[src/rtl/pwm_pkg.sv]
// Shared constants and types for the PWM peripheral: counter width, duty encoding,
// default prescaler and the waveform compare helper.
package pwm_pkg;

  localparam int         PWM_CNT_W           = 8;
  localparam logic [7:0] PWM_DUTY_FULL       = 8'hFF;
  localparam int         PWM_CLK_DIV_DEFAULT = 13;
  localparam int         N_OUT               = 16;

  typedef logic [PWM_CNT_W-1:0] pwm_cnt_t;

  // 0xFF is a true 100% duty, so it escapes the strict compare.
  function automatic logic pwm_wave_f(input pwm_cnt_t cnt, input pwm_cnt_t duty);
    return (duty == PWM_DUTY_FULL) ? 1'b1 : (cnt < duty);
  endfunction

endpackage

[src/rtl/pwm_timebase.sv]
// PWM timebase: clk prescaler (0..CLK_DIV-1), free-running 8-bit step counter,
// and the single-cycle tick / wrap strobes derived from them.
module pwm_timebase
  import pwm_pkg::*;
#(
  parameter int CLK_DIV = PWM_CLK_DIV_DEFAULT
) (
  input  logic     clk,
  input  logic     rst,
  output logic     tick,
  output logic     wrap,
  output pwm_cnt_t pwm_cnt
);

  localparam int DIV_W = (CLK_DIV > 1) ? $clog2(CLK_DIV) : 1;

  logic [DIV_W-1:0] r_div_cnt;
  pwm_cnt_t         r_pwm_cnt;

  assign tick    = (r_div_cnt == DIV_W'(CLK_DIV - 1));
  assign wrap    = tick && (r_pwm_cnt == '1);
  assign pwm_cnt = r_pwm_cnt;

  // NOTE: state is updated with non-blocking assignments so every flop samples
  // pre-edge values; the reset branch is in the sensitivity list, hence asynchronous.
  always_ff @(posedge clk or posedge rst) begin
    if (rst) begin
      r_div_cnt <= '0;
      r_pwm_cnt <= '0;
    end else if (tick) begin
      r_div_cnt <= '0;
      r_pwm_cnt <= r_pwm_cnt + 1'b1;
    end else begin
      r_div_cnt <= r_div_cnt + 1'b1;
    end
  end

endmodule

[src/rtl/pwm_peripheral.sv]
// 16-pin PWM peripheral: per-pin off / static high / shared PWM wave, registered outputs.
// Define PWM_SYNC_UPDATE_EN to shadow the duty register and apply changes only at period wrap.
module pwm_peripheral
#(
  parameter int CLK_DIV = pwm_pkg::PWM_CLK_DIV_DEFAULT,
  parameter int N_OUT   = pwm_pkg::N_OUT
) (
  input  logic             clk,
  input  logic             rst,
  input  logic [7:0]       en_reg_out_7_0,
  input  logic [7:0]       en_reg_out_15_8,
  input  logic [7:0]       en_reg_pwm_7_0,
  input  logic [7:0]       en_reg_pwm_15_8,
  input  logic [7:0]       pwm_duty_cycle,
  output logic [N_OUT-1:0] out,
  output logic             pwm_period_start
);

  import pwm_pkg::*;

  logic             w_tick;
  logic             w_wrap;
  logic             w_period_end;
  pwm_cnt_t         w_pwm_cnt;
  pwm_cnt_t         w_duty_act;
  logic             w_wave;
  logic [N_OUT-1:0] w_en_out;
  logic [N_OUT-1:0] w_en_pwm;
  logic [N_OUT-1:0] r_out;
  logic             r_period_start;

  pwm_timebase #(
    .CLK_DIV (CLK_DIV)
  ) u_timebase (
    .clk     (clk),
    .rst     (rst),
    .tick    (w_tick),
    .wrap    (w_wrap),
    .pwm_cnt (w_pwm_cnt)
  );

  // The 255 -> 0 step: a prescaler tick while the counter sits at its last value.
  assign w_period_end = w_tick & w_wrap;

`ifdef PWM_SYNC_UPDATE_EN
  pwm_cnt_t r_duty_act;

  always_ff @(posedge clk or posedge rst) begin
    if (rst) begin
      r_duty_act <= '0;
    end else if (w_period_end) begin
      r_duty_act <= pwm_duty_cycle;
    end
  end

  assign w_duty_act = r_duty_act;
`else
  assign w_duty_act = pwm_duty_cycle;
`endif

  assign w_wave   = pwm_wave_f(w_pwm_cnt, w_duty_act);
  assign w_en_out = {en_reg_out_15_8, en_reg_out_7_0};
  assign w_en_pwm = {en_reg_pwm_15_8, en_reg_pwm_7_0};

  always_ff @(posedge clk or posedge rst) begin
    if (rst) begin
      r_out          <= '0;
      r_period_start <= 1'b0;
    end else begin
      r_out          <= w_en_out & (~w_en_pwm | {N_OUT{w_wave}});
      r_period_start <= w_period_end;
    end
  end

  assign out              = r_out;
  assign pwm_period_start = r_period_start;

endmodule

[config.mk]
export PLATFORM = asap7
export DESIGN_NAME = pwm_peripheral
export DESIGN_NICKNAME = d
export VERILOG_FILES = /design/src/rtl/pwm_pkg.sv /design/src/rtl/pwm_timebase.sv /design/src/rtl/pwm_peripheral.sv
export SDC_FILE = /design/constraint.sdc
export NUM_CORES = 1
export LEC_CHECK = 0
export ABC_AREA = 1
export BUFFER_PORTS_ARGS = -buffer_cell BUFx2_ASAP7_75t_R
export CORE_MARGIN = 0.75
export CORE_UTILIZATION = 51
export CORNER = TC
export DETAILED_ROUTE_END_ITERATION = 10
export PLACE_DENSITY = 0.81
export SKIP_LAST_GASP = 1
export SYNTH_ARGS = -nofsm -noshare
export SYNTH_HDL_FRONTEND = slang
export SYNTH_SLANG_ARGS = --single-unit
export TNS_END_PERCENT = 100
[constraint.sdc]
# times in ps, capacitances in fF
create_clock -name clk -period 300 [get_ports clk]
set_input_delay 30 -clock clk [delete_from_list [all_inputs] [get_ports clk]]
set_output_delay 30 -clock clk [all_outputs]
set_load 0.5 [all_outputs]
# --- Word level (Yosys, flattened, before mapping) ---
# Index checks and enable logic that the tools add are counted.
totals:
  out_inout_bits: 17
  ff_bits: 29
  elab_cells: 17
  input_bits: 42
classes:
  addsub: 2
  n_reduce_logical: 1
  bitwise: 4
  order_cmp: 1
  eq_ne: 3
  n_mux: 2
op_table:
  columns: ["cell", "count"]
  rows:
  - ["$and A16 B16 Y16", 1]
  - ["$eq A8 B8 Y1 const B", 2]
  - ["$not A16 Y16", 1]
  - ["$or A16 B16 Y16", 1]
  - ["$add A8 B1 Y8 const B", 1]
  - ["$lt A8 B8 Y1", 1]
  - ["$add A4 B1 Y4 const B", 1]
  - ["$eq A4 B4 Y1 const B", 1]
  - ["$mux W4", 1]
  - ["$and A1 B1 Y1", 1]
  - ["$logic_and A1 B1 Y1", 1]
  - ["$mux W1", 1]

# --- Longest topological paths before layout ---
# Gate-level depths: netlist of run 1.
depth:
  depth_word: 4
  ltp_mapped: 8
  ltp_nobuf: 7

# --- Cells and area by module ---
# A second synthesis of run 1 with hierarchy kept.
hier_totals:
  cells_unflattened: 168
  area_unflattened_um2: 23.036
modules_own_cells:
  columns: ["module", "cells_per_inst", "instances", "seq_area_each_um2", "area_each_um2"]
  rows:
  - ["pwm_peripheral", 108, 1, 6.444, 13.909]
  - ["pwm_timebase", 60, 1, 4.549, 9.127]

# --- Least setup slack after synthesis of run 1 ---
# OpenSTA, ideal clock, no wires.
synth_timing:
  path_kind: "flip-flop to flip-flop"
  start: "register u_timebase.r_pwm_cnt[4], in the netlist u_timebase.pwm_cnt[4]"
  end: "register r_out[10], in the netlist out[10]"
  t_arrival_ps: 228.0
  path_buffers: 1
  stages_incl_launch_ff: 8
  required_ps: 277.4
  synth_period_minus_slack_ps: 250.5
  setup_slack_ps: 49.5
  setup_ps: 22.6
  path_cell_list: "DFFASRHQNx1 > XOR2x1 > NAND2x1 > NOR2x2 > NAND2x1 > AOI21x1 > BUFx6f > AOI21x1"
synth_via:
  elab_chain_len: 4
synth_rtl:
  columns: ["element", "line_no", "source"]
  rows:
  - ["start: declaration", "pwm_timebase.sv:18", "pwm_cnt_t r_pwm_cnt;"]
  - ["start signal: assignment", "pwm_timebase.sv:32", "r_pwm_cnt <= r_pwm_cnt + 1'b1;"]
  - ["$lt A8 B8 Y1", "pwm_pkg.sv:14", "return (duty == PWM_DUTY_FULL) ? 1'b1 : (cnt < duty);"]
  - ["$mux W1", "pwm_pkg.sv:14", null]
  - ["$or A16 B16 Y16", "pwm_peripheral.sv:70", "r_out <= w_en_out & (~w_en_pwm | {N_OUT{w_wave}});"]
  - ["$and A16 B16 Y16", "pwm_peripheral.sv:70", null]
  - ["end signal: assignment", "pwm_peripheral.sv:70", null]
  - ["end: declaration", "pwm_peripheral.sv:29", "logic [N_OUT-1:0] r_out;"]
# Every way passes these cells.
# A chain may end at the register's enable or synchronous reset.

# --- Worst setup path in the final report of run 1 ---
layout_timing:
  start: "register u_timebase.r_pwm_cnt[7], in the netlist u_timebase.pwm_cnt[7]"
  end: "register r_out[14], in the netlist out[14]"
# Same word-level chain as after synthesis.

==> results of run 1 <==
## repair_timing
action	in CTS	in global routing
hold endpoints to repair	16	0
gates resized for setup	0	0
endpoints found under the setup margin	0	0
hold buffers	47	0
## cell type report
class / instances / area [sq um] / area share (%)
Clock buffer: 8 / 0.846 / 2.57
Inverter: 45 / 1.97 / 5.99
Multi-Input combinational cell: 73 / 8.54 / 26.0
Sequential cell: 29 / 11.0 / 33.5
Tap cell: 48 / 1.40 / 4.26
Tie cell: 29 / 1.27 / 3.86
Timing Repair Buffer: 107 / 7.83 / 23.8
## path summary, 6_finish.rpt
kind | start | endpoint
min in group clk | en_reg_out_15_8[7] | out[15]$_DFF_PP0_
hold reg to reg | u_timebase.r_div_cnt[3]$_DFF_PP0_ | u_timebase.r_div_cnt[3]$_DFF_PP0_
hold / removal | rst | out[13]$_DFF_PP0_
setup reg to reg | u_timebase.pwm_cnt[7]$_DFFE_PP0P_ | out[14]$_DFF_PP0_
max in group asynchronous | rst | u_timebase.pwm_cnt[1]$_DFFE_PP0P_
setup / recovery | u_timebase.pwm_cnt[7]$_DFFE_PP0P_ | out[14]$_DFF_PP0_
## metrics by stage
stage	instances	cell area (sq um)	setup WS (ps)	power (uW)	hold WS, ps
final	339	32.8	23.2	214	6.75
after global routing	339	32.8	17.7	221	3.87
after CTS	339	32.8	26.5	214	6.25
after detailed placement	284	28.6	43.8	119	42.9
after global placement	284	28.6	47.4	119	42.8
after floorplan	179	23.2	49.5	102	26.2
## placed cells by master (no fill, tap or decap), types with 2 or more instances in the layout
| master | count |
|---|---|
| AND2x2 | 4 |
| AND4x1 | 2 |
| AOI21x1 | 20 |
| BUFx10 | 2 |
| BUFx2 | 111 |
| BUFx3 | 2 |
| DFFASRHQNx1 | 29 |
| INVx1 | 45 |
| MAJx2 | 2 |
| NAND2x1 | 10 |
| NAND3x1 | 2 |
| NOR2x1 | 9 |
| OAI21x1 | 3 |
| TIEHIx1 | 29 |
| XOR2x1 | 4 |
| XOR2x2 | 9 |
## where the power goes
group / switching, uW / internal [uW] / leakage (uW)
clock network: 39.1 / 47.9 / 0.00102
logic: 19.2 / 22.1 / 0.0167
registers: 1.00 / 85.2 / 0.00499
## worst reg2reg max path, delay by kind of cell, from the launching register on
family                    cells  stage delay [ps]
and+or+nand+nor               1               20
xor gates and xnor gates      1               37
DFF                           1               81
AOI/OAI and AO/OA             3               53
buffers and inverters         3               69
## cells by family (layout without fill, tap and decap cells)
| kind of cell | Yosys count | in the layout | share of synthesized area, % |
|---|---|---|---|
| buf+inv | 48 | 160 | 10.7 |
| other cells | 1 | 29 | 0.199 |
| simple gates | 33 | 33 | 14.9 |
| fa+ha+maj | 2 | 2 | 1.20 |
| xor+xnor | 13 | 13 | 9.77 |
| compound gates | 25 | 25 | 13.1 |
| flops | 29 | 29 | 50.1 |
## routing by layer
layer / global-route usage [%] / vias to the layer above / part of all wire (%)
M2: 15.5 / 903 / 28
M3: 19.7 / 121 / 53
M5: 5.85 / 0 / 8.4
M7: 0 / - / 0
M4: 3.72 / 43 / 10
M6: 0 / 0 / 0
M1: - / 685 / -
## flip-flops by register name, indices dropped and copies added, names as in the netlist
signal,cells
out,16
pwm_period_start,1
u_timebase.pwm_cnt,8
u_timebase.r_div_cnt,4
==> results.cfg, run 1 <==
[detailed_routing]
viasPerCell = 5.17
m4WireLength_microns = 45
drtPass1Iterations = 4
wl_m2_microns = 122
drt_iter0_drc = 28
wl_m3_microns = 234
vias = 1752
drt-total-wl_microns = 440
drcViolationCount = 0
wire_per_inst_microns = 1.30
antenna_left = 0

[die]
dieArea_sq_um = 64.9
rows = 24
pin_count = 59
core_sq_um = 42.3
die_h_microns = 8.06
initial_core_util_pct = 51.8
die_w_microns = 8.06

[pwr]
cellPowerDensity_nw_per_um2 = 6530
ir_drop_v = 0.00172
leakage_uw = 0.0227

[place]
place_hpwl_microns = 271
port-buffer-count = 58
gp_congestion = 0.519

[logic_synthesis]
synth_most_common_cell = INVx1
yosys.cell_types.count = 23
synth_area_leaders = DFFASRHQNx1 50%, AOI21x1 11%, INVx1 9.0%, XOR2x2 6.6%, NAND2x1 4.0%
synth_seq_area_share_pct = 50.1
ys.flop_type = DFFASRHQNx1
synth_top_area_cell = DFFASRHQNx1
synth_commonest_cells = 45 x INVx1, 29 x DFFASRHQNx1, 20 x AOI21x1, 10 x NAND2x1
synth_top_area_share_pct = 50.1
async_flop_share_pct = 100
yosysWarnings = 1
yosys_register_bits = 29
synth_cells = 151
avgSynthCellArea_sq_um = 0.145
syn_area_sq_um = 21.9

[cts]
htreeDepth = 2
numClockSinks = 29
cts_buffers = 5
insertion_delay_ps = 50
max-clock-path-buffers = 2
cts_tree = done
ctsRootBufferMaster = BUFx2
clk_pin_slew_ps = 30
cts_setup_buffers = 0

[global_routing]
grt_overflow = 0
track_usage_pct = 9.14
grt_max_degree = 30
grt_pass1_wl_microns = 746
grt_pass1_vias = 1741

[sta]
final.setup.tns_ps = 0
hold_viol_final = 0
rsz0062_at_grt = no
period_share_pct = 92.3
skew_ps = 3.89
setup_viol = 0
final.min_clock_period_ps = 277
worstMarginPinSlew_ps = 84.3
slew_headroom_pct = 73.6
maxSlewViolCount = 0
max_freq_mhz = 3610

[final_layout]
fin_util_pct = 77.6
fin_nets = 332
drive_gt1_share_pct = 45.7
fillCellCount = 190
syn_to_final_growth_pct = 49.8
diodes = 0

[critical_path]
cp.arrival_ps = 310
reg2reg_slack_ps = 23
cp-end-kind = flip-flop
max_stage_delay_ps = 81
crit_path_cell_trace = XOR2x1, NAND2x2, INVx1, AOI21x1, AOI21x1, BUFx3, AOI21x1, BUFx2
crit_family = flip-flops
path_class = reg -> reg
cp-start-kind = flip-flop
slowest_stage = DFFASRHQNx1
cp_num_cells = 8
worst-path-buf-inv = 3
worstRegToRegCells = 8
worstPathMaxFanout = 16
worstPathRequired_ps = 333
cp_common_cell = AOI21x1

[run_status]
status = finished, final reports clean

[job]
cap_violations = 0

[min_path]
hp-class = in -> async
No activity file was read; power rests on OpenSTA's default activity.
==> run 2: changes to the inputs <==
--- a/config.mk
+++ b/config.mk
@@ -12,7 +12,7 @@
 export CORNER = TC
 export DETAILED_ROUTE_END_ITERATION = 10
 export PLACE_DENSITY = 0.81
-export SKIP_LAST_GASP = 1
+export REMOVE_ABC_BUFFERS = 1
 export SYNTH_ARGS = -nofsm -noshare
 export SYNTH_HDL_FRONTEND = slang
 export SYNTH_SLANG_ARGS = --single-unit
==> results.cfg, run 2 (same netlist as run 1, synthesis figures left out) <==
[pwr]
p_int_uw = 154
p_switching_uw = 62.2
seqPwrFrac_pct = 39.9
leakage_uw = 0.0228
p_clk_share_pct = 40.9
ir_drop_v = 0.00172
switching_share_pct = 28.8
combPwrFrac_pct = 19.2
cellPowerDensity_nw_per_um2 = 6550

[cts]
cts_tree = done
clk_pin_slew_ps = 31
ctsRootBufferMaster = BUFx2
numClockSinks = 29
cts_buffers = 5
holdBufCountCts = 48
max-clock-path-buffers = 2
insertion_delay_ps = 51
cts_setup_buffers = 0
htreeDepth = 2
ctsResizeCount = 0

[final_layout]
layout.cells.non_filler = 340
fillCellCount = 183
diodes = 0
largest_reg_flops = 16
drive_gt1_share_pct = 45.9
fin_nets = 333
final_cell_mix = 111 x BUFx2, 45 x INVx1, 29 x DFFASRHQNx1, 29 x TIEHIx1, 20 x AOI21x1
syn_to_final_growth_pct = 50.2
final_common_cell = BUFx2

[detailed_routing]
drt_iter0_drc = 16
viasPerCell = 5.04
vias = 1714
antenna_left = 0
drtPass1Iterations = 2
drcViolationCount = 0
drt-total-wl_microns = 431
wire_per_inst_microns = 1.27

[sta]
skew_ps = 5.33
hold_viol_final = 0
slew_headroom_pct = 72.7
period_share_pct = 92.1
setup_viol = 0
final.min_clock_period_ps = 276
max_freq_mhz = 3620
maxSlewViolCount = 0
final.setup.tns_ps = 0
rsz0062_at_grt = no
worstMarginPinSlew_ps = 87.5

[job]
cap_violations = 0

[die]
rows = 24
pin_count = 59
dieArea_sq_um = 64.9
die_w_microns = 8.06
initial_core_util_pct = 51.8
die_h_microns = 8.06
core_sq_um = 42.3

[critical_path]
max_stage_delay_ps = 82
crit_path_cell_trace = XOR2x1, NAND2x2, INVx1, AOI21x1, AOI21x1, BUFx3, AOI21x1, BUFx2
cp.arrival_ps = 309
cp_common_cell = AOI21x1
slowest_stage = DFFASRHQNx1
crit_family = flip-flops
path_class = reg -> reg
worstPathRequired_ps = 333
worstPathMaxFanout = 16
worst-path-buf-inv = 3
cp-end-kind = flip-flop
cp-start-kind = flip-flop

[min_path]
hp-class = in -> async

[place]
place_inst = 284
place_hpwl_microns = 278
gp_congestion = 0.519
port-buffer-count = 58

[global_routing]
track_usage_pct = 9.33
grt_overflow = 0
grt_pass1_vias = 1907
grt_max_degree = 30
grt_pass1_wl_microns = 769

[run_status]
status = finished, final reports clean
-- run 2: changes by cell type in the layout (fill, tap and decap cells not counted) --
cell	before	now
INVx4	0	1
-- run 2: routing by layer --
metal  global-route usage, %  wire (microns)  share of wire, %  vias up
M7                         0               0                 0        -
M6                         0               0                 0        0
M5                      5.45              40               9.3        0
M4                      3.40              37               8.6       47
M3                      20.9             233                54      107
M2                      15.7             119                28      872
M1                         -               -                 -      688
-- run 2: final timing paths --
check | cells past startpoint | to | start | slack (ps)
max | 8 | out[7]$_DFF_PP0_ | u_timebase.pwm_cnt[7]$_DFFE_PP0P_ | 24
min | 3 | out[10]$_DFF_PP0_ | rst | 7
max reg2reg | 8 | out[7]$_DFF_PP0_ | u_timebase.pwm_cnt[7]$_DFFE_PP0P_ | 24
min reg2reg | 2 | u_timebase.r_div_cnt[3]$_DFF_PP0_ | u_timebase.r_div_cnt[3]$_DFF_PP0_ | 71
max in group asynchronous | 3 | u_timebase.r_div_cnt[1]$_DFF_PP0_ | rst | 264
min in group clk | 4 | out[13]$_DFF_PP0_ | en_reg_out_15_8[5] | 7
-- run 2: area by class of cell --
type	count	area (sq um)	share of cell area [%]
well taps	48	1.40	4.25
flip-flops and latches	29	11.0	33.4
inverters	45	1.97	5.98
tie cells	29	1.27	3.85
clock inverters	1	0.0875	0.266
multi-input cells	73	8.54	25.9
repair buffers	108	7.90	24.0
clock buffers	7	0.773	2.35
-- run 2: metrics by stage --
| step | util (%) | area, sq um | total power [uW] | hold WS [ps] | setup WS, ps |
|---|---|---|---|---|---|
| 6_report | 77.8 | 32.9 | 216 | 6.56 | 23.8 |
| 5_1_grt | 77.8 | 32.9 | 224 | 2.48 | 13.8 |
| 4_1_cts | 77.8 | 32.9 | 215 | 4.60 | 26.1 |
| 3_5_place_dp | 67.5 | 28.6 | 119 | 43.0 | 43.9 |
| 3_3_place_gp | 67.5 | 28.6 | 119 | 42.8 | 46.3 |
| 2_1_floorplan | - | 22.8 | 102 | 26.2 | 44.3 |
-- run 2: worst reg2reg max path, delay by kind of cell, from the launching register on --
kind,cells,stage delay (ps)
AOI/OAI and AO/OA,3,51
xor gates and xnor gates,1,37
buffers and inverters,3,69
DFF,1,82
and+or+nand+nor,1,20
-- run 2: power by group through the flow --
| stage | registers [uW] | clock network, uW | logic [uW] |
|---|---|---|---|
| final | 86.2 | 88.2 | 41.4 |
| after global routing | 86.3 | 93.3 | 44.0 |
| after CTS | 86.1 | 88.7 | 40.6 |
| after detailed placement | 88.8 | 0 | 30.3 |
| after global placement | 88.7 | 0 | 30.0 |
| after floorplan | 88.7 | 0 | 13.6 |
==> run 3: changes to the inputs <==
--- a/config.mk
+++ b/config.mk
@@ -7,11 +7,13 @@
 export LEC_CHECK = 0
 export ABC_AREA = 1
 export BUFFER_PORTS_ARGS = -buffer_cell BUFx2_ASAP7_75t_R
+export CELL_PAD_IN_SITES_DETAIL_PLACEMENT = 1
+export CELL_PAD_IN_SITES_GLOBAL_PLACEMENT = 1
 export CORE_MARGIN = 0.75
-export CORE_UTILIZATION = 51
+export CORE_UTILIZATION = 39
 export CORNER = TC
 export DETAILED_ROUTE_END_ITERATION = 10
-export PLACE_DENSITY = 0.81
+export PLACE_DENSITY_LB_ADDON = 0.1
 export REMOVE_ABC_BUFFERS = 1
 export SYNTH_ARGS = -nofsm -noshare
 export SYNTH_HDL_FRONTEND = slang
==> results.cfg, run 3 (same netlist as run 1, synthesis figures left out) <==
[global_routing]
use_m3_pct = 16.5
grt_pass1_vias = 1780
m4_usage_pct = 4.51
grt_pass1_wl_microns = 771
grt_util_m2_pct = 14.7
track_usage_pct = 7.90
busiest_layer = M3
grt_max_degree = 30
grt_overflow = 0

[final_layout]
fin_util_pct = 59.4
fin_nets = 325
largest_reg_flops = 16
final_cell_mix = 104 x BUFx2, 45 x INVx1, 29 x DFFASRHQNx1, 29 x TIEHIx1, 20 x AOI21x1
layout.cells.non_filler = 337
final_common_cell = BUFx2
drive_gt1_share_pct = 44.2
syn_to_final_growth_pct = 47.2
diodes = 0

[pwr]
ir_drop_v = 0.00126
combPwrFrac_pct = 20.4
switching_share_pct = 29.0
p_switching_uw = 56.2
leakage_uw = 0.0219
cellPowerDensity_nw_per_um2 = 6000
seqPwrFrac_pct = 44.5
p_clk_share_pct = 35.1
p_int_uw = 137
power_uw = 194

[sta]
worstMarginPinSlew_ps = 87.6
final.min_clock_period_ps = 275
maxSlewViolCount = 0
skew_ps = 3.91
final.setup.tns_ps = 0
setup_viol = 0
slew_headroom_pct = 72.6
hold_viol_final = 0
period_share_pct = 91.7
rsz0062_at_grt = no
max_freq_mhz = 3630

[die]
initial_core_util_pct = 40.4
dieArea_sq_um = 81.0
die_w_microns = 9.00
pin_count = 59
core_sq_um = 54.3
rows = 27
die_h_microns = 9.00

[cts]
cts_setup_buffers = 0
ctsRootBufferMaster = BUFx2
cts_tree = done
cts_buffers = 5
max-clock-path-buffers = 2
numClockSinks = 29
ctsResizeCount = 0
insertion_delay_ps = 49
clk_pin_slew_ps = 27
htreeDepth = 2

[detailed_routing]
drcViolationCount = 0
drt-total-wl_microns = 450
wire_per_inst_microns = 1.34
drt_iter0_drc = 13
wl_m2_microns = 155
drtPass1Iterations = 2
antenna_left = 0
m4WireLength_microns = 44
viasPerCell = 4.84
vias = 1630
wl_m3_microns = 225

[critical_path]
cp-end-kind = flip-flop
cp.arrival_ps = 308
reg2reg_slack_ps = 25
rr_endpoint = out[5]$_DFF_PP0_
worstPathRequired_ps = 333
worstPathMaxFanout = 16
worstRegToRegCells = 8
cp-start-kind = flip-flop
path_class = reg -> reg
rr_startpoint = u_timebase.pwm_cnt[3]$_DFFE_PP0P_

[place]
gp_congestion = 0.529
place_inst = 290
port-buffer-count = 58
place_hpwl_microns = 303

[run_status]
status = finished, final reports clean

[job]
cap_violations = 0

[min_path]
hp-class = in -> async
==> run 3: worst max-delay path by stage <==
stage / startpoint / endpoint / cells after the start
floorplan: u_timebase.pwm_cnt[3]$_DFFE_PP0P_ / out[0]$_DFF_PP0_ / 6
CTS: u_timebase.pwm_cnt[3]$_DFFE_PP0P_ / out[4]$_DFF_PP0_ / 8
detailed placement: u_timebase.pwm_cnt[3]$_DFFE_PP0P_ / out[1]$_DFF_PP0_ / 7
global route: u_timebase.pwm_cnt[3]$_DFFE_PP0P_ / out[5]$_DFF_PP0_ / 8
finish: u_timebase.pwm_cnt[3]$_DFFE_PP0P_ / out[5]$_DFF_PP0_ / 8
global placement: u_timebase.pwm_cnt[3]$_DFFE_PP0P_ / out[9]$_DFF_PP0_ / 7
==> run 3: metrics by stage <==
step	hold slack (ps)	setup WS, ps	cell area [sq um]
3_3_place_gp	42.9	43.0	28.8
5_1_grt	6.58	14.6	32.3
2_1_floorplan	26.2	44.3	22.8
4_1_cts	7.53	26.6	32.3
3_5_place_dp	43.1	42.1	28.8
6_report	8.82	24.8	32.3
==> run 3: layer usage <==
layer,share of wire (%),up-vias
M6,0,0
M7,0,-
M3,50,72
M2,34,857
M4,9.8,31
M1,-,670
M5,5.6,0
==> run 3: layout make-up <==
class	instances	area (sq um)
fill	443	22.0
sequential	29	11.0
multi-input combinational	73	8.54
timing repair buffer	100	7.32
inverter	45	1.97
tap	54	1.57
tie	29	1.27
clock buffer	7	0.612
==> run 3: timing repair <==
item / in CTS / in global routing
hold buffers: 40 / 0
endpoints found under the setup margin: 0 / 0
hold endpoints to repair: 16 / 0
==> run 3: power by group through the flow <==
stage / sequential, uW / clock (uW) / combinational [uW]
detailed placement: 88.8 / 0 / 30.5
finish: 86.3 / 67.9 / 39.5
CTS: 86.2 / 69.3 / 39.2
global route: 86.4 / 73.2 / 42.5
global placement: 88.7 / 0 / 30.2
floorplan: 88.7 / 0 / 13.6
==> run 3: critical path, cell delays in order, from the launching register on <==
cell         delay [ps]
DFFASRHQNx1          88
XOR2x1               35
NAND2x1              17
OAI21x1              12
NAND2x1              13
AOI21x1              10
BUFx3                37
AOI21x1              20
BUFx2                21
